Note: the PDK is modified. The flow below ran on IHP SG13G2 with a modified .lib file, in which the cells' delays, pin capacitances and power were randomly rescaled. The results are therefore not those of the original IHP SG13G2. The other PDK files (.lef, .gds, wire RC) are unchanged.

`src/rtl/bus_arbiter.sv`:
```
// bus_arbiter: round-robin single-owner arbiter for the shared PE-to-PE data bus.
// Grants one eligible requester per cycle and drives registered bus, one-hot
// write-acknowledge and read-strobe outputs. Each granted PE is locked out for
// HOLDOFF cycles so a stale valid still in flight is never granted twice.
module bus_arbiter #(
    parameter int NUM_PE       = 8,
    parameter int DATA_LEN     = 16,
    parameter int BUS_ADDR_LEN = 3,
    parameter int NUM_STAGES   = 3,
    parameter int HOLDOFF      = 2*NUM_STAGES+1
) (
    input  logic                    clk,
    input  logic                    rst,
    input  logic [BUS_ADDR_LEN-1:0] addr_to_bus_p    [0:NUM_PE-1],
    input  logic [DATA_LEN-1:0]     data_to_bus_p    [0:NUM_PE-1],
    input  logic [NUM_PE-1:0]       valid_to_bus_p,
    input  logic [NUM_PE-1:0]       rd_buffer_full_p [0:NUM_PE-1],
    output logic [DATA_LEN-1:0]     data_bus,
    output logic [BUS_ADDR_LEN-1:0] addr_bus,
    output logic [NUM_PE-1:0]       wr_to_bus,
    output logic [NUM_PE-1:0]       rd_from_bus,
    output logic                    bus_err
);

    localparam int                HOLD_W    = $clog2(HOLDOFF+1);
    localparam logic [HOLD_W-1:0] HOLD_LOAD = HOLD_W'(HOLDOFF);
    // Eligibility vector is padded to the full address space so the rotating
    // scan index is exactly BUS_ADDR_LEN bits wide.
    localparam int                SPACE     = 1 << BUS_ADDR_LEN;

    if (HOLDOFF < 1 || NUM_STAGES < 1 || SPACE < NUM_PE) begin : g_bad_params
        $error("bus_arbiter: illegal parameter combination");
    end

    logic [BUS_ADDR_LEN-1:0] ptr_q, ptr_d;
    logic [HOLD_W-1:0]       hold_q [NUM_PE];
    logic [HOLD_W-1:0]       hold_d [NUM_PE];
    logic [DATA_LEN-1:0]     data_q, data_d;
    logic [BUS_ADDR_LEN-1:0] addr_q, addr_d;
    logic [NUM_PE-1:0]       wr_q, wr_d;
    logic [NUM_PE-1:0]       rd_q, rd_d;
    logic                    err_q, err_d;

    logic [NUM_PE-1:0]       full_sel;
    logic [NUM_PE-1:0]       bad_dst;
    logic [SPACE-1:0]        elig;
    logic                    gnt;
    logic [BUS_ADDR_LEN-1:0] gnt_src;
    logic [BUS_ADDR_LEN-1:0] gnt_dst;
    logic [BUS_ADDR_LEN-1:0] scan_idx;

    // Per-PE eligibility: valid, out of holdoff, legal destination, destination not full.
    always_comb begin
        full_sel = '0;
        bad_dst  = '0;
        elig     = '0;
        for (int s = 0; s < NUM_PE; s++) begin
            // Select the full flag without ever indexing past the last PE.
            for (int d = 0; d < NUM_PE; d++) begin
                if (int'(addr_to_bus_p[s]) == d) begin
                    full_sel[s] = rd_buffer_full_p[d][s];
                end
            end
            bad_dst[s] = valid_to_bus_p[s] && (int'(addr_to_bus_p[s]) >= NUM_PE);
            elig[s]    = valid_to_bus_p[s] && (hold_q[s] == '0) &&
                         (int'(addr_to_bus_p[s]) < NUM_PE) && !full_sel[s];
        end
    end

    // Rotating scan from ptr; descending order lets the nearest eligible PE win.
    always_comb begin
        gnt      = 1'b0;
        gnt_src  = '0;
        scan_idx = '0;
        for (int k = NUM_PE-1; k >= 0; k--) begin
            scan_idx = BUS_ADDR_LEN'((int'(ptr_q) + k) % NUM_PE);
            if (elig[scan_idx]) begin
                gnt     = 1'b1;
                gnt_src = scan_idx;
            end
        end
    end

    // Next-state for pointer, holdoff counters, bus outputs and error flag.
    always_comb begin
        gnt_dst = addr_to_bus_p[gnt_src];
        ptr_d   = ptr_q;
        data_d  = data_q;
        addr_d  = addr_q;
        wr_d    = '0;
        rd_d    = '0;
        err_d   = err_q | (|bad_dst);
        for (int s = 0; s < NUM_PE; s++) begin
            hold_d[s] = (hold_q[s] != '0) ? hold_q[s] - 1'b1 : '0;
            if (gnt && (gnt_src == BUS_ADDR_LEN'(s))) begin
                hold_d[s] = HOLD_LOAD;
            end
        end
        if (gnt) begin
            data_d = data_to_bus_p[gnt_src];
            addr_d = gnt_src;
            wr_d   = NUM_PE'(1) << gnt_src;
            rd_d   = NUM_PE'(1) << gnt_dst;
            ptr_d  = (int'(gnt_src) == NUM_PE-1) ? '0 : gnt_src + 1'b1;
        end
    end

    // State and output registers; reset discards any grant decided this cycle.
    always_ff @(posedge clk) begin
        if (rst) begin
            ptr_q  <= '0;
            data_q <= '0;
            addr_q <= '0;
            wr_q   <= '0;
            rd_q   <= '0;
            err_q  <= 1'b0;
            for (int s = 0; s < NUM_PE; s++) begin
                hold_q[s] <= '0;
            end
        end else begin
            ptr_q  <= ptr_d;
            data_q <= data_d;
            addr_q <= addr_d;
            wr_q   <= wr_d;
            rd_q   <= rd_d;
            err_q  <= err_d;
            for (int s = 0; s < NUM_PE; s++) begin
                hold_q[s] <= hold_d[s];
            end
        end
    end

    assign data_bus    = data_q;
    assign addr_bus    = addr_q;
    assign wr_to_bus   = wr_q;
    assign rd_from_bus = rd_q;
    assign bus_err     = err_q;

endmodule

```
`config.mk`:
```
export PLATFORM = ihp-sg13g2
export DESIGN_NAME = bus_arbiter
export DESIGN_NICKNAME = d
export VERILOG_FILES = /design/src/rtl/bus_arbiter.sv
export SDC_FILE = /design/constraint.sdc
export NUM_CORES = 1
export LEC_CHECK = 0
export BUFFER_PORTS_ARGS = -buffer_cell sg13g2_buf_4
export CORE_ASPECT_RATIO = 0.5
export CORE_UTILIZATION = 30
export CTS_BUF_LIST = sg13g2_buf_16
export CTS_CLUSTER_DIAMETER = 80
export DETAILED_ROUTE_END_ITERATION = 12
export LIB_FILES = /design/modified/sg13g2_stdcell_typ_1p20V_25C.lib
export SLEW_MARGIN = 20
export SYNTH_ARGS = -nofsm -noshare
export SYNTH_HDL_FRONTEND = slang
export SYNTH_SLANG_ARGS = --single-unit
```
`constraint.sdc`:
```
create_clock -name clk -period 8.6 [get_ports clk]
set_input_delay 1.72 -clock clk [delete_from_list [all_inputs] [get_ports clk]]
set_output_delay 1.72 -clock clk [all_outputs]
set_load 0.01 [all_outputs]
```
`ihp-sg13g2_excerpts/config.mk`:
```
# Excerpt of ihp-sg13g2/config.mk
# The design's config.mk overrides what is set with ?=.
export DONT_USE_CELLS += \
sg13g2_lgcp_1 \
sg13g2_sighold \
sg13g2_slgcp_1 \
sg13g2_dfrbp_2
export MIN_ROUTING_LAYER    ?= Metal2
export MAX_ROUTING_LAYER    ?= Metal5
```
`ihp-sg13g2_excerpts/tech.lef`:
```
# Excerpt of ihp-sg13g2/lef/sg13g2_tech.lef
LAYER Metal2
  TYPE ROUTING ;
  DIRECTION VERTICAL ;
  PITCH 0.48 ;
  WIDTH 0.20 ;
END Metal2
LAYER Metal3
  TYPE ROUTING ;
  DIRECTION HORIZONTAL ;
  PITCH 0.42 ;
  WIDTH 0.20 ;
END Metal3
LAYER Metal4
  TYPE ROUTING ;
  DIRECTION VERTICAL ;
  PITCH 0.48 ;
  WIDTH 0.20 ;
END Metal4
LAYER Metal5
  TYPE ROUTING ;
  DIRECTION HORIZONTAL ;
  PITCH 0.42 ;
  WIDTH 0.20 ;
END Metal5
# Excerpt of ihp-sg13g2/lef/sg13g2_stdcell.lef
SITE CoreSite
  CLASS CORE ;
  SIZE 0.48 BY 3.78 ;
END CoreSite
```
`ihp-sg13g2_excerpts/setRC.tcl`:
```
# Excerpt of ihp-sg13g2/setRC.tcl
# kohm/um and pF/um, for estimates until the routed wires are extracted.
set_layer_rc -layer Metal2 -resistance 2.53519E-03 -capacitance 1.69121E-04
set_layer_rc -layer Metal3 -resistance 1.54329E-03 -capacitance 1.82832E-04
set_layer_rc -layer Metal4 -resistance 6.31424E-04 -capacitance 1.66454E-04
set_layer_rc -layer Metal5 -resistance 6.84051E-04 -capacitance 8.57431E-05
set_wire_rc -signal -resistance 2.07259E-03 -capacitance 1.73072E-04
set_wire_rc -clock -resistance 2.48603E-03 -capacitance 1.44812E-04
```
`ihp-sg13g2_excerpts/modified/cells.lib`:
```
/* modified .lib: these are not the original PDK's values */
/* An excerpt, not the whole library; the values are the modified ones that the flow read. It holds,
   for a selection of cell families, the type with the most instances after synthesis of run 1. It
   also covers part of the worst setup path after synthesis of run 1. Some of that path's arcs have
   their delay table, with only the index points near the path's slews and loads. Of an arc's
   conditions, only those that set its delay on the path are kept. Further tables are examples, with
   their first few index points only. Other cells, attributes and tables are omitted. */
/* /design/modified/sg13g2_stdcell_typ_1p20V_25C.lib (modified) */
library (sg13g2_stdcell_typ_1p20V_25C) {
  delay_model : table_lookup;
  capacitive_load_unit (1,pf);
  leakage_power_unit : "1pW";
  time_unit : "1ns";
  voltage_unit : "1V";
  input_threshold_pct_fall : 50;
  input_threshold_pct_rise : 50;
  nom_voltage : 1.2;
  output_threshold_pct_fall : 50;
  output_threshold_pct_rise : 50;
  slew_lower_threshold_pct_fall : 20;
  slew_lower_threshold_pct_rise : 20;
  slew_upper_threshold_pct_fall : 80;
  slew_upper_threshold_pct_rise : 80;
  power_lut_template (POWER_7x7ds1) {
    variable_1 : input_transition_time;
    variable_2 : total_output_net_capacitance;
  }
  lu_table_template (TIMING_DELAY_7x7ds1) {
    variable_1 : input_net_transition;
    variable_2 : total_output_net_capacitance;
  }
  power_lut_template (passive_POWER_7x1ds1) {
    variable_1 : input_transition_time;
  }
  cell (sg13g2_a21o_2) {
    area : 14.5152;
    pin (X) {
      direction : "output";
      function : "((A1*A2)+B1)";
      timing () {
        related_pin : "A1";
        timing_sense : positive_unate;
        timing_type : combinational;
        when : "!B1";
        cell_fall (TIMING_DELAY_7x7ds1) {
          index_1 ("0.0966, 0.174, 0.3294");
          index_2 ("0.001, 0.0468");
          values ( \
            "0.126313, 0.192227", \
            "0.145951, 0.213157", \
            "0.176948, 0.247373" \
          );
        }
      }
    }
    pin (A1) {
      direction : "input";
      capacitance : 0.00260886;
      rise_capacitance : 0.00257818;
      fall_capacitance : 0.00263955;
    }
    pin (A2) {
      direction : "input";
      capacitance : 0.00260314;
      rise_capacitance : 0.00262751;
      fall_capacitance : 0.00257878;
    }
    pin (B1) {
      direction : "input";
      capacitance : 0.00247368;
      rise_capacitance : 0.00251574;
      fall_capacitance : 0.00243161;
    }
  }
  cell (sg13g2_a21oi_1) {
    area : 9.072;
    cell_leakage_power : 117.911;
    pin (Y) {
      direction : "output";
      function : "!((A1*A2)+B1)";
      internal_power () {
        related_pin : "B1";
        rise_power (POWER_7x7ds1) {
          index_1 ("0.0186, 0.0966, 0.174");
          index_2 ("0.001, 0.0234, 0.039");
          values ( \
            "0.00160949, 0.00193062, 0.00190099", \
            "0.00156683, 0.00175201, 0.00178648", \
            "0.00167735, 0.00169707, 0.00173977" \
          );
        }
      }
    }
    pin (A1) {
      direction : "input";
      capacitance : 0.00271253;
      rise_capacitance : 0.00268733;
      fall_capacitance : 0.00273773;
    }
    pin (A2) {
      direction : "input";
      capacitance : 0.00274454;
      rise_capacitance : 0.00278624;
      fall_capacitance : 0.00270284;
    }
    pin (B1) {
      direction : "input";
      capacitance : 0.00259046;
      rise_capacitance : 0.00265392;
      fall_capacitance : 0.00252701;
    }
  }
  cell (sg13g2_and2_1) {
    area : 9.072;
    cell_leakage_power : 104.584;
    pin (X) {
      direction : "output";
      function : "(A*B)";
    }
    pin (A) {
      direction : "input";
      capacitance : 0.0020849;
      rise_capacitance : 0.00208638;
      fall_capacitance : 0.00208341;
    }
    pin (B) {
      direction : "input";
      capacitance : 0.00207962;
      rise_capacitance : 0.00212339;
      fall_capacitance : 0.00203585;
    }
  }
  cell (sg13g2_and3_1) {
    area : 12.7008;
    pin (X) {
      direction : "output";
      function : "(A*B*C)";
      timing () {
        related_pin : "C";
        timing_sense : positive_unate;
        timing_type : combinational;
        cell_rise (TIMING_DELAY_7x7ds1) {
          index_1 ("0.0186, 0.0966, 0.174");
          index_2 ("0.001, 0.0234, 0.039");
          values ( \
            "0.137974, 0.238954, 0.298056", \
            "0.17688, 0.278735, 0.337705", \
            "0.204724, 0.308532, 0.367841" \
          );
        }
      }
    }
    pin (A) {
      direction : "input";
      capacitance : 0.00207929;
      rise_capacitance : 0.00207345;
      fall_capacitance : 0.00208512;
    }
    pin (B) {
      direction : "input";
      capacitance : 0.00206182;
      rise_capacitance : 0.00209635;
      fall_capacitance : 0.00202728;
    }
    pin (C) {
      direction : "input";
      capacitance : 0.00206843;
      rise_capacitance : 0.00211282;
      fall_capacitance : 0.00202405;
    }
  }
  cell (sg13g2_buf_1) {
    area : 7.2576;
    cell_leakage_power : 100.388;
    pin (X) {
      direction : "output";
      function : "A";
    }
    pin (A) {
      direction : "input";
      capacitance : 0.00208232;
      rise_capacitance : 0.00210931;
      fall_capacitance : 0.00205533;
    }
  }
  cell (sg13g2_buf_8) {
    area : 23.5872;
    pin (X) {
      direction : "output";
      function : "A";
      timing () {
        related_pin : "A";
        timing_sense : positive_unate;
        timing_type : combinational;
        cell_fall (TIMING_DELAY_7x7ds1) {
          index_1 ("0.0186, 0.0966");
          index_2 ("0.001, 0.1872");
          values ( \
            "0.0598888, 0.122155", \
            "0.0951881, 0.158603" \
          );
        }
      }
    }
    pin (A) {
      direction : "input";
      capacitance : 0.00788052;
      rise_capacitance : 0.00801214;
      fall_capacitance : 0.0077489;
    }
  }
  cell (sg13g2_dfrbpq_1) {
    area : 48.9888;
    cell_leakage_power : 536.042;
    pin (Q) {
      direction : "output";
      function : "IQ";
      timing () {
        related_pin : "CLK";
        timing_sense : non_unate;
        timing_type : rising_edge;
        cell_rise (TIMING_DELAY_7x7ds1) {
          index_1 ("0.0186, 0.0966, 0.174");
          index_2 ("0.001, 0.0234, 0.039");
          values ( \
            "0.142244, 0.201616, 0.241034", \
            "0.176434, 0.236329, 0.275852", \
            "0.199792, 0.259578, 0.299091" \
          );
        }
      }
    }
    pin (CLK) {
      direction : "input";
      capacitance : 0.00299125;
      rise_capacitance : 0.0032069;
      fall_capacitance : 0.00273967;
      internal_power () {
        rise_power (passive_POWER_7x1ds1) {
          index_1 ("0.0186, 0.0966, 0.174");
          values ( \
            "0.0113782, 0.0109803, 0.0110075" \
          );
        }
      }
    }
    pin (D) {
      direction : "input";
      capacitance : 0.00153319;
      rise_capacitance : 0.00152229;
      fall_capacitance : 0.0015441;
    }
    pin (RESET_B) {
      direction : "input";
      capacitance : 0.00549359;
      rise_capacitance : 0.00550432;
      fall_capacitance : 0.00548465;
    }
    ff (IQ,IQN) {
      clear : "RESET_B'";
      clocked_on : "CLK";
      next_state : "D";
    }
  }
  cell (sg13g2_inv_1) {
    area : 5.4432;
    cell_leakage_power : 49.7725;
    pin (Y) {
      direction : "output";
      function : "!(A)";
      timing () {
        related_pin : "A";
        timing_sense : negative_unate;
        timing_type : combinational;
        cell_rise (TIMING_DELAY_7x7ds1) {
          index_1 ("0.0186, 0.0966, 0.174");
          index_2 ("0.001, 0.0234");
          values ( \
            "0.0193308, 0.0798031", \
            "0.0374434, 0.119736", \
            "0.0464917, 0.151368" \
          );
        }
      }
    }
    pin (A) {
      direction : "input";
      capacitance : 0.0026954;
      rise_capacitance : 0.00274405;
      fall_capacitance : 0.00264677;
    }
  }
  cell (sg13g2_mux2_1) {
    area : 18.144;
    cell_leakage_power : 302.997;
    pin (X) {
      direction : "output";
      function : "(!S*A0)+(S*A1)";
      internal_power () {
        related_pin : "S";
        rise_power (POWER_7x7ds1) {
          index_1 ("0.0186, 0.0966, 0.174");
          index_2 ("0.001, 0.0234, 0.039");
          values ( \
            "0.0087137, 0.00907908, 0.00910548", \
            "0.00862601, 0.00897286, 0.00902892", \
            "0.00859606, 0.00887494, 0.00893408" \
          );
        }
      }
    }
    pin (A0) {
      direction : "input";
      capacitance : 0.00247469;
      rise_capacitance : 0.00251248;
      fall_capacitance : 0.00243689;
    }
    pin (A1) {
      direction : "input";
      capacitance : 0.0025673;
      rise_capacitance : 0.00260494;
      fall_capacitance : 0.00252966;
    }
    pin (S) {
      direction : "input";
      capacitance : 0.00449478;
      rise_capacitance : 0.00453597;
      fall_capacitance : 0.00445359;
    }
  }
  cell (sg13g2_mux4_1) {
    area : 38.1024;
    pin (X) {
      direction : "output";
      function : "(A0*(!S0*!S1))+(A1*(S0*!S1))+(A2*(!S0*S1))+(A3*(S0*S1))";
      timing () {
        related_pin : "S0";
        timing_sense : negative_unate;
        timing_type : combinational;
        when : "(A2 * !A3 * S1)";
        cell_fall (TIMING_DELAY_7x7ds1) {
          index_1 ("0.0186, 0.0966");
          index_2 ("0.001, 0.0234");
          values ( \
            "0.214319, 0.303357", \
            "0.257871, 0.346754" \
          );
        }
      }
    }
    pin (A0) {
      direction : "input";
      capacitance : 0.00247634;
      rise_capacitance : 0.00251503;
      fall_capacitance : 0.00243764;
    }
    pin (A1) {
      direction : "input";
      capacitance : 0.00245617;
      rise_capacitance : 0.00249249;
      fall_capacitance : 0.00241986;
    }
    pin (A2) {
      direction : "input";
      capacitance : 0.00247513;
      rise_capacitance : 0.00251229;
      fall_capacitance : 0.00243798;
    }
    pin (A3) {
      direction : "input";
      capacitance : 0.0025301;
      rise_capacitance : 0.00256622;
      fall_capacitance : 0.00249398;
    }
    pin (S0) {
      direction : "input";
      capacitance : 0.00734141;
      rise_capacitance : 0.00874929;
      fall_capacitance : 0.00593354;
    }
    pin (S1) {
      direction : "input";
      capacitance : 0.00446606;
      rise_capacitance : 0.00451524;
      fall_capacitance : 0.00441689;
    }
  }
  cell (sg13g2_nand2_1) {
    area : 7.2576;
    cell_leakage_power : 91.8075;
    pin (Y) {
      direction : "output";
      function : "!(A*B)";
    }
    pin (A) {
      direction : "input";
      capacitance : 0.0024819;
      rise_capacitance : 0.00251777;
      fall_capacitance : 0.00244603;
    }
    pin (B) {
      direction : "input";
      capacitance : 0.00256118;
      rise_capacitance : 0.00266259;
      fall_capacitance : 0.00245977;
    }
  }
  cell (sg13g2_nand4_1) {
    area : 10.8864;
    pin (Y) {
      direction : "output";
      function : "!(A*B*C*D)";
      timing () {
        related_pin : "B";
        timing_sense : negative_unate;
        timing_type : combinational;
        cell_fall (TIMING_DELAY_7x7ds1) {
          index_1 ("0.0186, 0.0966");
          index_2 ("0.001, 0.0234");
          values ( \
            "0.0776333, 0.271626", \
            "0.105844, 0.306535" \
          );
        }
      }
    }
    pin (A) {
      direction : "input";
      capacitance : 0.00246909;
      rise_capacitance : 0.00249612;
      fall_capacitance : 0.00244204;
    }
    pin (B) {
      direction : "input";
      capacitance : 0.00258889;
      rise_capacitance : 0.002672;
      fall_capacitance : 0.00250577;
    }
    pin (C) {
      direction : "input";
      capacitance : 0.002605;
      rise_capacitance : 0.00269904;
      fall_capacitance : 0.00251096;
    }
    pin (D) {
      direction : "input";
      capacitance : 0.00257943;
      rise_capacitance : 0.00268429;
      fall_capacitance : 0.00247458;
    }
  }
  cell (sg13g2_nor2_1) {
    area : 7.2576;
    cell_leakage_power : 65.5096;
    pin (Y) {
      direction : "output";
      function : "!(A+B)";
    }
    pin (A) {
      direction : "input";
      capacitance : 0.00328393;
      rise_capacitance : 0.00325315;
      fall_capacitance : 0.00331471;
    }
    pin (B) {
      direction : "input";
      capacitance : 0.00315258;
      rise_capacitance : 0.00323219;
      fall_capacitance : 0.00307297;
    }
  }
  cell (sg13g2_nor2_2) {
    area : 10.8864;
    pin (Y) {
      direction : "output";
      function : "!(A+B)";
      timing () {
        related_pin : "B";
        timing_sense : negative_unate;
        timing_type : combinational;
        cell_rise (TIMING_DELAY_7x7ds1) {
          index_1 ("0.0186, 0.0966");
          index_2 ("0.001, 0.0234");
          values ( \
            "0.0354094, 0.113222", \
            "0.0588068, 0.151896" \
          );
        }
      }
    }
    pin (A) {
      direction : "input";
      capacitance : 0.00626759;
      rise_capacitance : 0.00621821;
      fall_capacitance : 0.00631696;
    }
    pin (B) {
      direction : "input";
      capacitance : 0.00605267;
      rise_capacitance : 0.00621121;
      fall_capacitance : 0.00589411;
    }
  }
  cell (sg13g2_o21ai_1) {
    area : 9.072;
    cell_leakage_power : 100.046;
    pin (Y) {
      direction : "output";
      function : "!((A1+A2)*B1)";
      timing () {
        related_pin : "A1";
        timing_sense : negative_unate;
        timing_type : combinational;
        cell_rise (TIMING_DELAY_7x7ds1) {
          index_1 ("0.0186, 0.0966");
          index_2 ("0.001, 0.0234, 0.039");
          values ( \
            "0.0661731, 0.221391, 0.327674", \
            "0.0943948, 0.253472, 0.360035" \
          );
        }
      }
    }
    pin (A1) {
      direction : "input";
      capacitance : 0.00286582;
      rise_capacitance : 0.00294455;
      fall_capacitance : 0.00278708;
    }
    pin (A2) {
      direction : "input";
      capacitance : 0.00283951;
      rise_capacitance : 0.00299841;
      fall_capacitance : 0.00268061;
    }
    pin (B1) {
      direction : "input";
      capacitance : 0.00272819;
      rise_capacitance : 0.00280468;
      fall_capacitance : 0.00265169;
    }
  }
  cell (sg13g2_or2_1) {
    area : 9.072;
    pin (X) {
      direction : "output";
      function : "(A+B)";
      timing () {
        related_pin : "A";
        timing_sense : positive_unate;
        timing_type : combinational;
        cell_rise (TIMING_DELAY_7x7ds1) {
          index_1 ("0.0186, 0.0966");
          index_2 ("0.001, 0.0234");
          values ( \
            "0.049039, 0.106437", \
            "0.0813714, 0.139224" \
          );
        }
      }
    }
    pin (A) {
      direction : "input";
      capacitance : 0.00283906;
      rise_capacitance : 0.00282819;
      fall_capacitance : 0.00284992;
    }
    pin (B) {
      direction : "input";
      capacitance : 0.00264169;
      rise_capacitance : 0.0027013;
      fall_capacitance : 0.00258206;
    }
  }
  cell (sg13g2_or3_1) {
    area : 12.7008;
    cell_leakage_power : 147.527;
    pin (X) {
      direction : "output";
      function : "(A+B+C)";
    }
    pin (A) {
      direction : "input";
      capacitance : 0.00298336;
      rise_capacitance : 0.00299553;
      fall_capacitance : 0.00297121;
    }
    pin (B) {
      direction : "input";
      capacitance : 0.00290677;
      rise_capacitance : 0.00294904;
      fall_capacitance : 0.00286451;
    }
    pin (C) {
      direction : "input";
      capacitance : 0.00276354;
      rise_capacitance : 0.0028743;
      fall_capacitance : 0.0026528;
    }
  }
  cell (sg13g2_tiehi) {
    area : 7.2576;
    cell_leakage_power : 42.3883;
    pin (L_HI) {
      direction : "output";
      function : "1";
    }
  }
  cell (sg13g2_xnor2_1) {
    area : 14.5152;
    cell_leakage_power : 179.186;
    pin (Y) {
      direction : "output";
      function : "!(A^B)";
      timing () {
        related_pin : "A";
        timing_sense : non_unate;
        timing_type : combinational;
        cell_rise (TIMING_DELAY_7x7ds1) {
          index_1 ("0.0186, 0.0966");
          index_2 ("0.001, 0.0234");
          values ( \
            "0.0712589, 0.244204", \
            "0.107339, 0.286344" \
          );
        }
      }
    }
    pin (A) {
      direction : "input";
      capacitance : 0.00584666;
      rise_capacitance : 0.00588118;
      fall_capacitance : 0.00581214;
    }
    pin (B) {
      direction : "input";
      capacitance : 0.00529184;
      rise_capacitance : 0.00531399;
      fall_capacitance : 0.00526969;
    }
  }
}
```
(results with the modified .lib)
---- Yosys cells after proc, flatten, opt, wreduce, memory -nomap -nowiden ----
Memory sizes are Yosys's and may differ from the RTL's.
Cells that the tools add are included.
word-level totals
  register bits ........................... 38
  latch bits .............................. 0
  bits in writable memories ............... 24
  ROM bits ................................ 0
  output and inout port bits .............. 36
  logic and storage cells ................. 295
  memories ................................ 1
cells by class
  add/sub/neg operators ................... 16
  $mul .................................... 0
  divide/modulo/power cells ............... 0
  $lt $le $gt $ge ......................... 9
  equal/unequal tests ..................... 64
  shift-type cells ........................ 2
  multiplexer cells ....................... 130
  bitwise gates (word level) .............. 10
  reduce and logical (&&, ||, !) cells .... 58
memory list
  name    depth  bits a word  read ports  clocked after Yosys merged registers in  wr ports  RTL line  source
  hold_q  8      3            8           0                                        8         36        logic [HOLD_W-1:0] hold_q [NUM_PE];
operators with widths
  operator                                                     count
  equality test 3 bit (second input constant)                  36
  2-to-1 mux 3 bit                                             35
  2-to-1 mux 1 bit                                             83
  equality test 3 x 2 -> 1 bit (second input constant)         18
  logical NOT 3 bit                                            17
  binary-select mux 16 bit (select 3 bit)                      1
  less-than comparator 3 x 4 -> 1 bit (second input constant)  8
  2-to-1 mux 16 bit                                            2
  equality test 3 x 1 -> 1 bit (second input constant)         10
  binary-select mux 1 bit (select 3 bit)                       8
  logical AND 1 bit                                            24
  nonzero test 3 bit                                           8
  subtractor 3 x 1 -> 3 bit (second input constant)            8
  << shifter 1 x 3 -> 8 bit (first input constant)             2
  adder 3 bit (second input constant)                          4
  binary-select mux 3 bit (select 3 bit)                       1
  logical NOT 1 bit                                            8
  OR 1 bit                                                     8
  adder 3 x 1 -> 3 bit (second input constant)                 2
  adder 3 x 2 -> 3 bit (second input constant)                 2
  >= comparator 4 bit (second input constant)                  1
  inverter 3 -> 4 bit                                          1
  OR reduction 2 bit                                           1
  inverter 1 bit                                               1

---- Depth between registers and ports, before layout ----
Gate-level depths: netlist of run 1.
  depth after elaboration ................. 26
  gate-level depth with buffers ........... 20
  mapped depth without buffers ............ 12

---- Least setup slack after synthesis of run 1 ----
OpenSTA, ideal clock, no wires.
  kind .................................... input port to flip-flop
  start point ............................. input addr_to_bus_p[10] (netlist name)
  end point ............................... register rd_q[3] (netlist: rd_from_bus[3])
  arrival time ............................ 3892 ps
  data required time ...................... 8490 ps
  slack ................................... 4598 ps
  cell stages on the path ................. 18
  path buffers ............................ 6
  cell sequence ........................... buf_8 > mux2_1 > mux4_1 > buf_4 > or2_1 > buf_4 > mux4_1 > buf_4 > mux2_1 > buf_4 > nand4_1 > a21o_2 > a22oi_1 > buf_4 > mux4_1 > mux2_2 > nor2_2 > and3_1
between the ends
  longest elaborated chain between the ends .. 26
  elaborated cells between the ends (all ways) .. 57
RTL lines
  element                                               RTL line  source
  start: declaration                                    14        input logic [BUS_ADDR_LEN-1:0] addr_to_bus_p [0:NUM_PE-1],
  logical NOT 3 bit                                     60        if (int'(addr_to_bus_p[s]) == d) begin
  2-to-1 mux 1 bit (8 in series)                        60
  logical NOT 1 bit                                     66        (int'(addr_to_bus_p[s]) < NUM_PE) && !full_sel[s];
  logical AND 1 bit                                     66
  binary-select mux 1 bit (select 3 bit)                77        if (elig[scan_idx]) begin
  2-to-1 mux 1 bit (not written as such)                77
  2-to-1 mux 3 bit (8 in series)                        77
  inverter 3 -> 4 bit (not written as such)             86        gnt_dst = addr_to_bus_p[gnt_src];
  binary-select mux 3 bit (select 3 bit)                86
  2-to-1 mux 3 bit (not written as such) (2 in series)  86
  << shifter 1 x 3 -> 8 bit                             103       rd_d = NUM_PE'(1) << gnt_dst;
  end signal: assignment                                125       rd_q <= rd_d;
  end: declaration                                      41        logic [NUM_PE-1:0] rd_q, rd_d;
Parallel ways exist; a longest one is shown, timed or not. The select of a mux whose other input is x is not followed.
A chain may end at the register's enable or synchronous reset.

---- Worst setup path in the final report of run 1 ----
  start point ............................. input addr_to_bus_p[15] (netlist name)
  end point ............................... register data_q[8] (netlist: data_bus[8])
between the ends
  longest elaborated chain between the ends .. 25
  elaborated cells between the ends (all ways) .. 54
RTL lines
  element                                                RTL line  source
  logical NOT 3 bit                                      60
  2-to-1 mux 1 bit (7 in series)                         60
  2-to-1 mux 1 bit (*)                                   60
  logical NOT 1 bit (*)                                  66
  logical AND 1 bit (*)                                  66
  binary-select mux 1 bit (select 3 bit)                 77
  2-to-1 mux 1 bit (not written as such)                 77
  2-to-1 mux 3 bit (8 in series)                         77
  inverter 3 -> 4 bit (not written as such)              100       data_d = data_to_bus_p[gnt_src];
  binary-select mux 16 bit (select 3 bit)                100
  2-to-1 mux 16 bit (not written as such) (2 in series)  100
  end signal: assignment                                 122       data_q <= data_d;
  end: declaration                                       38        logic [DATA_LEN-1:0] data_q, data_d;
Every way passes the cells marked *; elsewhere a longest branch is shown, timed or not. The select of a mux whose other input is x is not followed.

---- Cells and area after synthesis of run 1, for the excerpt's cell types ----
instances and area
  cell type                      count  area (um2)
  mux2_1                         77     1397.1
  a21oi_1                        68     616.9
  dfrbpq_1                       62     3037.3
  nor2_1                         53     384.7
  nand2_1                        45     326.6
  mux4_1                         38     1447.9
  o21ai_1                        36     326.6
  buf_1                          36     261.3
  inv_1                          33     179.6
  and2_1                         24     217.7
  or3_1                          15     190.5
  nand4_1                        14     152.4
  or2_1                          13     117.9
  nor2_2                         12     130.6
  and3_1                         6      76.2
  buf_8                          5      117.9
  xnor2_1                        3      43.5
  a21o_2                         1      14.5
  tiehi                          1      7.3
  types not in the excerpt (18)  147    1711.7
  total                          689    10758.3

---- Slew, load and delay along the worst setup path after synthesis of run 1 ----
OpenSTA, ideal clock, no wires.
start of the path
  kind .................................... input port to flip-flop
  input arrival ........................... 1.7200 ns
arc by arc
  cell type  arc    transitions  input transition (ns)  load capacitance (pF)  cell delay (ns)  arrival at the output (ns)
  buf_8      A->X   fall->fall   0.0000                 0.0203                 0.0579           1.7779
  mux2_1     S->X   fall->rise   0.0215                 0.0025                 0.1336           1.9115
  mux4_1     A2->X  rise->rise   0.0322                 0.0036                 0.1733           2.0848
  buf_4      A->X   rise->rise   0.0412                 0.0276                 0.0995           2.1844
  or2_1      A->X   rise->rise   0.0429                 0.0036                 0.0657           2.2500
  buf_4      A->X   rise->rise   0.0249                 0.0164                 0.0825           2.3325
  mux4_1     A2->X  rise->rise   0.0323                 0.0036                 0.1734           2.5059
  buf_4      A->X   rise->rise   0.0425                 0.0195                 0.0939           2.5998
  mux2_1     A1->X  rise->rise   0.0358                 0.0036                 0.0986           2.6984
  buf_4      A->X   rise->rise   0.0380                 0.0188                 0.0910           2.7894
  nand4_1    B->Y   rise->fall   0.0349                 0.0051                 0.1192           2.9086
  a21o_2     A1->X  fall->fall   0.1073                 0.0072                 0.1380           3.0466
  a22oi_1    A2->Y  fall->rise   0.0320                 0.0036                 0.0701           3.1166
  buf_4      A->X   rise->rise   0.0628                 0.0500                 0.1281           3.2447
  mux4_1     S0->X  rise->fall   0.0633                 0.0025                 0.2454           3.4901
  mux2_2     A1->X  fall->fall   0.0408                 0.0104                 0.1592           3.6492
  nor2_2     B->Y   fall->rise   0.0526                 0.0092                 0.0765           3.7258
  and3_1     C->X   rise->rise   0.0697                 0.0015                 0.1658           3.8916
at the end point
  arrival time ............................ 3.8916 ns
  data required time ...................... 8.4895 ns
  slack ................................... 4.5980 ns

(results with the modified .lib)
==> summary.txt, run 1 <==
Run status
  – Status: finished, violations left
  – Violations in the final reports: fanout limit

Routing
  – Routed length per instance: 34.54 um
  – Sum of Metal4 wire segment lengths after detailed routing: 1.455 mm
  – Final ANT Viol Nets: 0
  – Routed wl Metal3: 12.78 mm
  – First drt pass iteration count: 4
  – Number of vias after detailed routing: 6389
  – Average vias per placed instance: 6.332
  – Number of remaining DRC errors: 0
  – First DRT Iteration DRCs: 418
  – Wire length after detailed routing: 34.85 mm
  – Wire length on Metal2: 20.61 mm

Timing
  – Final total negative setup slack: 0 ns
  – Worst slew margin relative to its limit: 0.8141
  – Setup repair after global routing missed its margin: false
  – Final clock skew: 0.004447 ns
  – Number of max-fanout violations in the final report: 1
  – Shortest period the worst path allows: 4.907 ns
  – Final setup viols: 0
  – Final Max Slew Viols: 0
  – Hold slack final: 0.2703 ns
  – Final hold violation count: 0
  – Slew at the pin with the worst max-slew slack: 0.4661 ns
  – Highest attainable clock frequency: 0.2038 GHz
  – Final period utilization: 0.5706

Critical path
  – Critical path class: input port to flop
  – Kind of start point of the critical path: input port
  – CP max FO: 8
  – Endpoint type of the worst setup path: flop
  – Data arrival at the endpoint of the critical path: 5.00 ns
  – Worst EP required: 8.69 ns
  – Worst reg2reg setup slack: 5.06 ns

Yosys
  – Sequential share of the synthesized area: 0.2823
  – Post-synthesis instance total: 689
  – Mean cell area of the mapped netlist: 15.62 um2
  – Leading register cell type out of synthesis: sg13g2_dfrbpq_1
  – Yosys warning total: 1
  – Register bit count reported by yosys: 62
  – Post-synthesis cell area: 10760 um2
  – Number of distinct library cells after synthesis: 37

Power and ir drop
  – Peak supply drop: 15090 uV
  – Areal power density over the cells: 172.8 nW/um2
  – Leakage power: 1062 nW

Clock network
  – Clock latency at the later pin of the worst-skew pair: 0.19 ns
  – Resize count post-CTS: 0
  – Clock-pin slew on the worst setup and hold paths: 0.02 ns
  – Buffers inserted during post-CTS setup optimization: 0
  – Number of buffers added by the clock tree synthesis step: 17
  – Root buffer cell: sg13g2_buf_16
  – Total number of clock tree sinks: 62
  – Deepest level of the CTS H-tree: 4
  – Hold-fix buffers at CTS: 0
  – Clock tree buffer depth: 2
  – CTS tree: done

Finish
  – Layout overhead on the synthesized area: 43.05%
  – Design Area, Final: 15390 um2
  – Layout Nets: 1235
  – Number of cells in the finished layout apart from fillers: 1009
  – N_diodes: 0
  – Final core utilization: 0.4351
  – Ratio of cells with drive above 1 in the final layout: 0.2914

Placed design
  – Routability congestion estimate: 0.5422
  – Port-buffer cells: 260
  – Cell area after placement: 14610 um2
  – Total instance count after detailed placement: 990
  – Post-detailed-placement half-perimeter wirelength: 30.70 mm

Global route
  – Antenna violations before repair: 0
  – Total routing usage reported by global routing: 0.08852
  – Vias in the first global route: 6539
  – Pin count of the biggest net entering global routing: 17
  – First-pass GRT wire length: 50.84 mm
  – Global route overflow: 0

Die
  – Io pins: 262
  – Die boundary height: 168.9 um
  – Core Box Area: 35370 um2
  – Starting utilization of the core area: 0.3042
  – Total number of tap cells: 0
  – Die Outline Area: 51150 um2
  – Site row count: 35
  – Overall die width: 302.8 um

Min path
  – Hold Crit Class: flop to flop

Run
  – Reported max-cap violation count: 0
[path summary, 6_finish.rpt]
path / from / to / depth (start not counted)
max reg2reg: ptr_q[1]$_SDFFE_PP0P_ / data_bus[8]$_SDFFE_PP0P_ / 17
min reg2reg: data_bus[12]$_SDFFE_PP0P_ / data_bus[12]$_SDFFE_PP0P_ / 2
max: addr_to_bus_p[15] / data_bus[8]$_SDFFE_PP0P_ / 17
min: data_bus[12]$_SDFFE_PP0P_ / data_bus[12]$_SDFFE_PP0P_ / 2
[critical path, cell delays in order]
cell and delay, ns:
sg13g2_buf_4 0.08, sg13g2_mux2_1 0.18, sg13g2_mux4_1 0.30, sg13g2_or2_1 0.12, sg13g2_buf_1 0.15, sg13g2_mux4_1 0.32
sg13g2_mux2_1 0.24, sg13g2_a221oi_1 0.17, sg13g2_nand2_1 0.08, sg13g2_a22oi_1 0.28, sg13g2_buf_1 0.26, sg13g2_buf_1 0.20
sg13g2_buf_1 0.26, sg13g2_mux4_1 0.35, sg13g2_mux2_1 0.16, sg13g2_a22oi_1 0.07, sg13g2_inv_1 0.04
[flip-flops by register name, summed over array words and instances, names as in the netlist]
register and cells:
ptr_q 3, wr_to_bus 8, addr_bus 3, rd_from_bus 8, data_bus 16, hold_q 24
[metal layers]
| metal | vias to the layer above | GRT usage | share of wire |
|---|---|---|---|
| Metal1 | 3185 | - | - |
| Metal2 | 2992 | 0.2488 | 0.59 |
| Metal3 | 212 | 0.1186 | 0.37 |
| Metal4 | 0 | 0.002993 | 0.042 |
| Metal5 | - | 0 | 0 |
[kinds of logic after synthesis]
kind of cell / share of synthesized area
AND/OR/NAND/NOR: 0.2061
AO/OA/AOI/OAI: 0.1547
multiplexers: 0.2663
buffers and inverters: 0.08517
flip-flops: 0.2823
XOR/XNOR: 0.004048
other: 0.001349
[through the flow]
stage               power (mW)  setup WS (ns)
detailed placement       2.225          3.522
global placement         2.213          3.544
CTS                      2.650          3.738
finish                   2.660          3.693
floorplan                1.807          4.598
global route             2.823          3.469
[cell usage in the layout, fill, tap and decap left out]
cell	synthesis	routed
sg13g2_buf_4	16	260
sg13g2_mux2_1	77	77
sg13g2_a21oi_1	68	68
sg13g2_dfrbpq_1	62	62
sg13g2_tiehi	1	62
sg13g2_nor2_1	53	53
sg13g2_buf_1	36	50
sg13g2_nand2_1	45	45
sg13g2_mux4_1	38	38
sg13g2_o21ai_1	36	36
sg13g2_inv_1	33	35
sg13g2_a22oi_1	30	30
sg13g2_and2_1	24	24
sg13g2_buf_16	0	17
sg13g2_or3_1	15	15
sg13g2_nor3_1	15	15
sg13g2_a221oi_1	14	14
sg13g2_nand4_1	14	14
sg13g2_a21o_1	14	14
sg13g2_or2_1	13	13
sg13g2_nor2_2	12	12
sg13g2_nand3b_1	11	11
sg13g2_nand3_1	10	10
sg13g2_and3_1	6	6
sg13g2_nor4_1	6	6
sg13g2_nor2b_1	5	5
sg13g2_and4_1	4	4
sg13g2_xnor2_1	3	3
sg13g2_or4_1	2	2
sg13g2_nand2b_1	2	2
sg13g2_nor3_2	1	1
sg13g2_inv_2	1	1
sg13g2_a21o_2	1	1
sg13g2_nor4_2	1	1
sg13g2_mux2_2	1	1
sg13g2_tielo	1	1
[Yosys cell counts, types with 6 or more instances]
cell             instances  area, um2
sg13g2_nor2_2           12      130.6
sg13g2_and2_1           24      217.7
sg13g2_or3_1            15      190.5
sg13g2_nor3_1           15      136.1
sg13g2_nor4_1            6      65.32
sg13g2_o21ai_1          36      326.6
sg13g2_nand2_1          45      326.6
sg13g2_and3_1            6      76.20
sg13g2_a221oi_1         14      203.2
sg13g2_a21o_1           14      177.8
sg13g2_dfrbpq_1         62       3037
sg13g2_buf_4            16      232.2
sg13g2_mux4_1           38       1448
sg13g2_nand3_1          10      90.72
sg13g2_mux2_1           77       1397
sg13g2_inv_1            33      179.6
sg13g2_nand3b_1         11      139.7
sg13g2_buf_1            36      261.3
sg13g2_a22oi_1          30      325.5
sg13g2_or2_1            13      117.9
sg13g2_a21oi_1          68      616.9
sg13g2_nand4_1          14      152.4
sg13g2_nor2_1           53      384.7
sg13g2_buf_2            13      117.9
[area by class of cell]
type / instances / area [um2]
multi-input combinational: 521 / 6791
tie: 63 / 457.2
sequential: 62 / 3037
inverter: 34 / 186.9
fill: 2139 / 19980
clock inverter: 2 / 10.89
clock buffer: 17 / 771.1
timing repair buffer: 310 / 4137
[report_power, final]
group	internal, mW	switching [mW]
registers	0.553	0.0327
logic	0.818	0.840
clock network	0.311	0.104
(Power assumes the default switching activity.)
==> inputs of run 2 (changes only) <==
Settings changed: ABC_AREA set to 1.
Clock period 8.6 ns to 5.1 ns, I/O delays scaled along.
(results with the modified .lib)
==> run 2 against run 1 <==
  * Core utilization up 3.4 points
  * Register-to-register slack worse by 2.9 ns
  * First-iteration DRC count down 13%
  * Count of clock-buffer cells in the layout unchanged
  * Flip-flop and latch count unchanged
  * Hold slack better by 0.0063 ns
  * Non-clock buffer count down 8
  * Synthesized cell count up 16%
  * The run still ends with fanout limit unresolved
  * Critical endpoint is now data_bus[6]$_SDFFE_PP0P_
  * Area after synthesis down 13%
  * Setup slack worse by 1.9 ns
==> summary.txt, run 2 <==
Yosys
  – Yosys top cell area share: 0.3235
  – Top post-synthesis cells by area: sg13g2_dfrbpq_1 (32%), sg13g2_nand2_1 (16%), sg13g2_a21oi_1 (14%), sg13g2_nand3_1 (6.2%), sg13g2_inv_1 (5.3%)
  – Cell types with the highest counts after synthesis: sg13g2_nand2_1 (201), sg13g2_a21oi_1 (142), sg13g2_inv_1 (91)
  – Post-synthesis cell area: 9390 um2
  – Yosys warning total: 1
  – Biggest area consumer among synthesized cells: sg13g2_dfrbpq_1
  – Mean cell area of the mapped netlist: 11.72 um2
  – Most frequent cell after synthesis: sg13g2_nand2_1
  – Register bit count reported by yosys: 62
  – Number of distinct library cells after synthesis: 31
  – Post-synthesis instance total: 801
  – Sequential share of the synthesized area: 0.3235
  – Leading register cell type out of synthesis: sg13g2_dfrbpq_1

Critical path
  – Start of the worst register-to-register path: ptr_q[0]$_SDFFE_PP0P_
  – Library cell appearing most often on the critical path: sg13g2_nand2_1
  – Delay of the slowest critical-path stage: 0.24 ns
  – Cell at the slowest stage of the critical path: sg13g2_nand2_1
  – Kind of cell with the highest combined delay on the critical path: simple AND/OR/NAND/NOR gates
  – Crit Reg-Reg Endpoint: data_bus[6]$_SDFFE_PP0P_
  – Chain of cells forming the critical path: buf_4 > inv_2 > a21oi_1 > o21ai_1 > nand2_1 > nand2_1 > nand3_1 > nand2_1 > a21oi_1 > inv_1 > nand2_1 > nand2_1 > nor4_1 > nand2_1 > inv_1 > nor2_1 > inv_1 > buf_1 > buf_1 > nor2_1 > nand2_1 > nand2_1
  – Data arrival at the endpoint of the critical path: 3.42 ns
  – CP endpoint: data_bus[6]$_SDFFE_PP0P_
  – Critical Path Stages: 22
  – Kind of start point of the critical path: input port
  – Critical path class: input port to flop
  – CP max FO: 8
  – Worst EP required: 5.18 ns
  – Number of buffer and inverter instances along the worst setup path: 7
  – Worst reg2reg setup slack: 2.19 ns
  – Endpoint type of the worst setup path: flop
  – First element of the critical path: addr_to_bus_p[3]
  – Worst R2R Path Depth: 17

Routing
  – Routed wl Metal3: 12.44 mm
  – Average vias per placed instance: 5.439
  – First DRT Iteration DRCs: 363
  – Wire length on Metal2: 17.91 mm
  – Number of vias after detailed routing: 6238
  – Sum of Metal4 wire segment lengths after detailed routing: 987 um
  – Routed length per instance: 27.32 um
  – Final ANT Viol Nets: 0
  – Number of remaining DRC errors: 0
  – Wire length after detailed routing: 31.34 mm
  – First drt pass iteration count: 6

Placed design
  – Routability congestion estimate: 0.5814
  – Cell area after placement: 13380 um2
  – Port-buffer cells: 260
  – Post-detailed-placement half-perimeter wirelength: 27.25 mm

Die
  – Die Outline Area: 45660 um2
  – Die boundary height: 160.1 um
  – Io pins: 262
  – Starting utilization of the core area: 0.3110
  – Site row count: 32
  – Core Box Area: 30190 um2
  – Overall die width: 285.2 um
  – Total number of tap cells: 0

Timing
  – Final Max Slew Viols: 0
  – Highest attainable clock frequency: 0.2995 GHz
  – Slew at the pin with the worst max-slew slack: 0.3268 ns
  – Final hold violation count: 0
  – Shortest period the worst path allows: 3.339 ns
  – Final clock skew: 0.01060 ns
  – Final setup viols: 0
  – Setup repair after global routing missed its margin: false
  – Hold slack final: 0.2767 ns
  – Final period utilization: 0.6546
  – Number of max-fanout violations in the final report: 1
  – Worst slew margin relative to its limit: 0.8697
  – Final total negative setup slack: 0 ns

Clock network
  – Deepest level of the CTS H-tree: 4
  – Clock-pin slew on the worst setup and hold paths: 0.02 ns
  – Clock tree buffer depth: 2
  – Resize count post-CTS: 0
  – Clock latency at the later pin of the worst-skew pair: 0.20 ns
  – Number of buffers added by the clock tree synthesis step: 17
  – Total number of clock tree sinks: 62
  – Hold-fix buffers at CTS: 0
  – Buffers inserted during post-CTS setup optimization: 0
  – CTS tree: done
  – Root buffer cell: sg13g2_buf_16

Finish
  – N_diodes: 0
  – Design Area, Final: 14160 um2
  – Number of flip-flops in the largest register: 24
  – Leading cell types in the layout, fill and taps excluded: sg13g2_buf_4 (260), sg13g2_nand2_1 (201), sg13g2_a21oi_1 (142), sg13g2_inv_1 (93), sg13g2_nand3_1 (64)
  – Layout overhead on the synthesized area: 50.80%
  – Ratio of cells with drive above 1 in the final layout: 0.2807
  – Leading cell type in the layout, fill and taps excluded: sg13g2_buf_4
  – Layout Nets: 1373
  – Register with the most flip-flops: hold_q

Run status
  – Violations in the final reports: fanout limit
  – Status: finished, violations left

Global route
  – Pin count of the biggest net entering global routing: 17
  – Total routing usage reported by global routing: 0.09050
  – Antenna violations before repair: 0
  – Vias in the first global route: 6529
  – First-pass GRT wire length: 46.78 mm
  – Global route overflow: 0

Min path
  – Hold Crit Class: flop to flop

Run
  – Reported max-cap violation count: 0
run 2: changes by cell type in the layout (fill, tap and decap cells not counted), moves of 13 or more:
cell,delta
sg13g2_mux2_1,-77
sg13g2_nor3_1,-14
sg13g2_and2_1,-18
sg13g2_o21ai_1,+13
sg13g2_mux4_1,-38
sg13g2_nor2_1,-21
sg13g2_inv_1,+58
sg13g2_nand2_2,+17
sg13g2_a21oi_1,+74
sg13g2_nand2b_1,+17
sg13g2_nand3_1,+54
sg13g2_nand2_1,+156
sg13g2_or3_1,-15
run 2: cells by family after synthesis:
group,synth area share
AO/OA/AOI/OAI,0.2345
buffers and inverters,0.1239
XOR/XNOR,0.003092
flip-flops,0.3235
AND/OR/NAND/NOR,0.3135
other,0.001546
run 2: per-stage QoR:
step                std cells  worst slack, ns  utilization
CTS                      1147            1.781       0.4690
detailed placement       1128            1.579       0.4431
global placement         1128            1.579       0.4431
global route             1147            1.394       0.4690
finish                   1147            1.761       0.4690
floorplan                 862            2.327            -
run 2: worst min path at each step:
| stage | cells after the start | start | slack (ns) | to |
|---|---|---|---|---|
| 2_1_floorplan | 2 | hold_q[0][11]$_SDFF_PP0_ | 0.26 | hold_q[0][11]$_SDFF_PP0_ |
| 3_3_place_gp | 2 | data_bus[4]$_SDFFE_PP0P_ | 0.27 | data_bus[4]$_SDFFE_PP0P_ |
| 3_5_place_dp | 1 | addr_bus[2]$_SDFFE_PP0P_ | 0.27 | addr_bus[2]$_SDFFE_PP0P_ |
| 4_1_cts | 1 | addr_bus[2]$_SDFFE_PP0P_ | 0.28 | addr_bus[2]$_SDFFE_PP0P_ |
| 5_1_grt | 1 | addr_bus[2]$_SDFFE_PP0P_ | 0.29 | addr_bus[2]$_SDFFE_PP0P_ |
| 6_report | 1 | addr_bus[2]$_SDFFE_PP0P_ | 0.28 | addr_bus[2]$_SDFFE_PP0P_ |
run 2: layout make-up:
cell class / count / area (um2)
clock buffer: 17 / 771.1
clock inverter: 2 / 10.89
fill: 1897 / 16030
inverter: 107 / 629.6
multi-input combinational: 594 / 5175
sequential: 62 / 3037
tie: 63 / 457.2
timing repair buffer: 302 / 4079
run 2: routing by layer:
| layer | global-route usage | share of wire |
|---|---|---|
| Metal2 | 0.2387 | 0.57 |
| Metal3 | 0.1331 | 0.40 |
| Metal4 | 0.001325 | 0.031 |
| Metal5 | 0 | 0 |
Power of run 2 is not shown: default switching activity piles up to over one toggle a cycle in this logic, so the estimate is an artifact.
==> inputs of run 3 (changes only) <==
Clock period 5.1 ns to 2.9 ns, I/O delays scaled along.
(results with the modified .lib)
==> run 3 against run 2 <==
  * The flow still finishes with violations (fanout limit)
  * Flip-flop and latch count unchanged
  * Final cell count increased by 1.4%
  * Core utilization increased by 0.55 points
  * Sequential share of layout area decreased by 0.25 points
  * Routed wire length increased by 0.44%
  * First-iteration DRC count decreased by 2.8%
  * Via count increased by 0.55%
  * Register-to-register slack got worse by 1.8 ns
  * Non-clock buffer count increased by 16
  * Die area unchanged
  * Highest routed layer is now Metal5
==> summary.txt, run 3 (synthesis gave the netlist of run 2 again) <==
Run status
  – Status: finished, violations left
  – Violations in the final reports: fanout limit

Clock network
  – Deepest level of the CTS H-tree: 4
  – Clock latency at the later pin of the worst-skew pair: 0.20 ns
  – Clock-pin slew on the worst setup and hold paths: 0.02 ns
  – Number of buffers added by the clock tree synthesis step: 17
  – Root buffer cell: sg13g2_buf_16
  – Total number of clock tree sinks: 62
  – CTS tree: done
  – Clock tree buffer depth: 2
  – Hold-fix buffers at CTS: 0

Timing
  – Final period utilization: 0.9165
  – Hold slack final: 0.2753 ns
  – Slew at the pin with the worst max-slew slack: 0.2366 ns
  – Final hold violation count: 0
  – Least setup slack across all paths after layout: 0.2421 ns
  – Final setup viols: 0
  – Final clock skew: 0.008607 ns
  – Shortest period the worst path allows: 2.658 ns
  – Worst slew margin relative to its limit: 0.9056
  – Highest attainable clock frequency: 0.3762 GHz
  – Final Max Slew Viols: 0
  – Number of max-fanout violations in the final report: 1
  – Setup repair after global routing missed its margin: false

Finish
  – Ratio of cells with drive above 1 in the final layout: 0.2889
  – Layout Nets: 1389
  – Number of flip-flops in the largest register: 24
  – Leading cell types in the layout, fill and taps excluded: sg13g2_buf_4 (262), sg13g2_nand2_1 (201), sg13g2_a21oi_1 (142), sg13g2_inv_1 (93), sg13g2_nand3_1 (64)
  – Layout overhead on the synthesized area: 52.58%
  – N_diodes: 0
  – Leading cell type in the layout, fill and taps excluded: sg13g2_buf_4
  – Register with the most flip-flops: hold_q

Routing
  – First DRT Iteration DRCs: 353
  – Sum of Metal4 wire segment lengths after detailed routing: 717 um
  – Number of remaining DRC errors: 0
  – Routed wl Metal3: 12.60 mm
  – Final ANT Viol Nets: 0
  – Average vias per placed instance: 5.393
  – Wire length after detailed routing: 31.48 mm
  – Wire length on Metal2: 18.14 mm
  – Routed length per instance: 27.07 um
  – First drt pass iteration count: 5
  – Number of vias after detailed routing: 6272
  – Uppermost layer routed: Metal5

Placed design
  – Pre-CTS setup slack: -0.006956 ns
  – Routability congestion estimate: 0.5856
  – Post-detailed-placement half-perimeter wirelength: 27.21 mm
  – Port-buffer cells: 260

Global route
  – Total routing usage reported by global routing: 0.09027
  – Global route overflow: 0
  – Pin count of the biggest net entering global routing: 17
  – First-pass GRT wire length: 46.54 mm
  – Vias in the first global route: 6399
  – Antenna violations before repair: 0

Die
  – Total number of tap cells: 0
  – Io pins: 262
  – Die boundary height: 160.1 um
  – Core Box Area: 30190 um2
  – Starting utilization of the core area: 0.3110
  – Overall die width: 285.2 um
  – Die Outline Area: 45660 um2
  – Site row count: 32

Critical path
  – CP max FO: 6
  – Endpoint type of the worst setup path: flop
  – Kind of start point of the critical path: input port
  – Worst EP required: 2.98 ns
  – Data arrival at the endpoint of the critical path: 2.74 ns
  – Critical path class: input port to flop

Run
  – Reported max-cap violation count: 0

Min path
  – Hold Crit Class: flop to flop
## run 3: cell types whose count changed in the layout (fill, tap and decap cells not counted)
cell / change
sg13g2_buf_2: +11
sg13g2_buf_8: +1
sg13g2_buf_4: +2
sg13g2_buf_1: +2
## run 3: metrics by stage
stage / instances / instance area (um2) / setup TNS [ns] / utilization
5_1_grt: 1163 / 14330 / 0 / 0.4745
6_report: 1163 / 14330 / 0 / 0.4745
3_3_place_gp: 1140 / 13510 / 0 / 0.4475
2_1_floorplan: 862 / 9832 / 0 / -
3_5_place_dp: 1141 / 13520 / -0.006956 / 0.4478
4_1_cts: 1160 / 14300 / 0 / 0.4737
## run 3: repair_timing
action / in CTS / in global routing
setup buffers: 0 / 3
endpoints found under the setup margin: 0 / 6
resized for setup: 0 / 2
## run 3: area by class of cell
class | instances | area, um2
tie cells | 63 | 457.2
flip-flops and latches | 62 | 3037
multi-input cells | 594 | 5175
clock inverters | 2 | 10.89
clock buffers | 17 | 771.1
repair buffers | 318 | 4246
inverters | 107 | 629.6
fillers | 1886 | 15870
## run 3: path summary, 6_finish.rpt
kind	slack (ns)	depth (start not counted)	startpoint	to
hold reg to reg	0.28	1	addr_bus[2]$_SDFFE_PP0P_	addr_bus[2]$_SDFFE_PP0P_
setup reg to reg	0.38	21	ptr_q[0]$_SDFFE_PP0P_	rd_from_bus[1]$_SDFF_PP0_
setup / recovery	0.24	24	addr_to_bus_p[12]	rd_from_bus[1]$_SDFF_PP0_
hold / removal	0.28	1	addr_bus[2]$_SDFFE_PP0P_	addr_bus[2]$_SDFFE_PP0P_
## run 3: critical path: stages
cell and delay (ns):
sg13g2_buf_4 0.07, sg13g2_inv_1 0.06, sg13g2_a21oi_1 0.07, sg13g2_nand2_1 0.06
sg13g2_nand2_1 0.06, sg13g2_nand2_1 0.08, sg13g2_nand3_1 0.09, sg13g2_nand3_1 0.14
sg13g2_nand2_2 0.06, sg13g2_nand2_1 0.08, sg13g2_nand2_2 0.08, sg13g2_inv_1 0.04
sg13g2_a21oi_1 0.06, sg13g2_a21oi_1 0.07, sg13g2_a21oi_1 0.07, sg13g2_o21ai_1 0.09
sg13g2_a21oi_1 0.15, sg13g2_nand2_2 0.17, sg13g2_buf_1 0.18, sg13g2_o21ai_1 0.13
sg13g2_nor2_2 0.07, sg13g2_a21oi_1 0.12, sg13g2_nand2_2 0.08, sg13g2_nor2_1 0.07
## run 3: metal layers
| layer | track usage | vias up |
|---|---|---|
| Metal1 | - | 3342 |
| Metal4 | 0 | 3 |
| Metal3 | 0.1344 | 150 |
| Metal2 | 0.2373 | 2777 |
| Metal5 | 0 | - |
Power of run 3 is left out for the same reason.
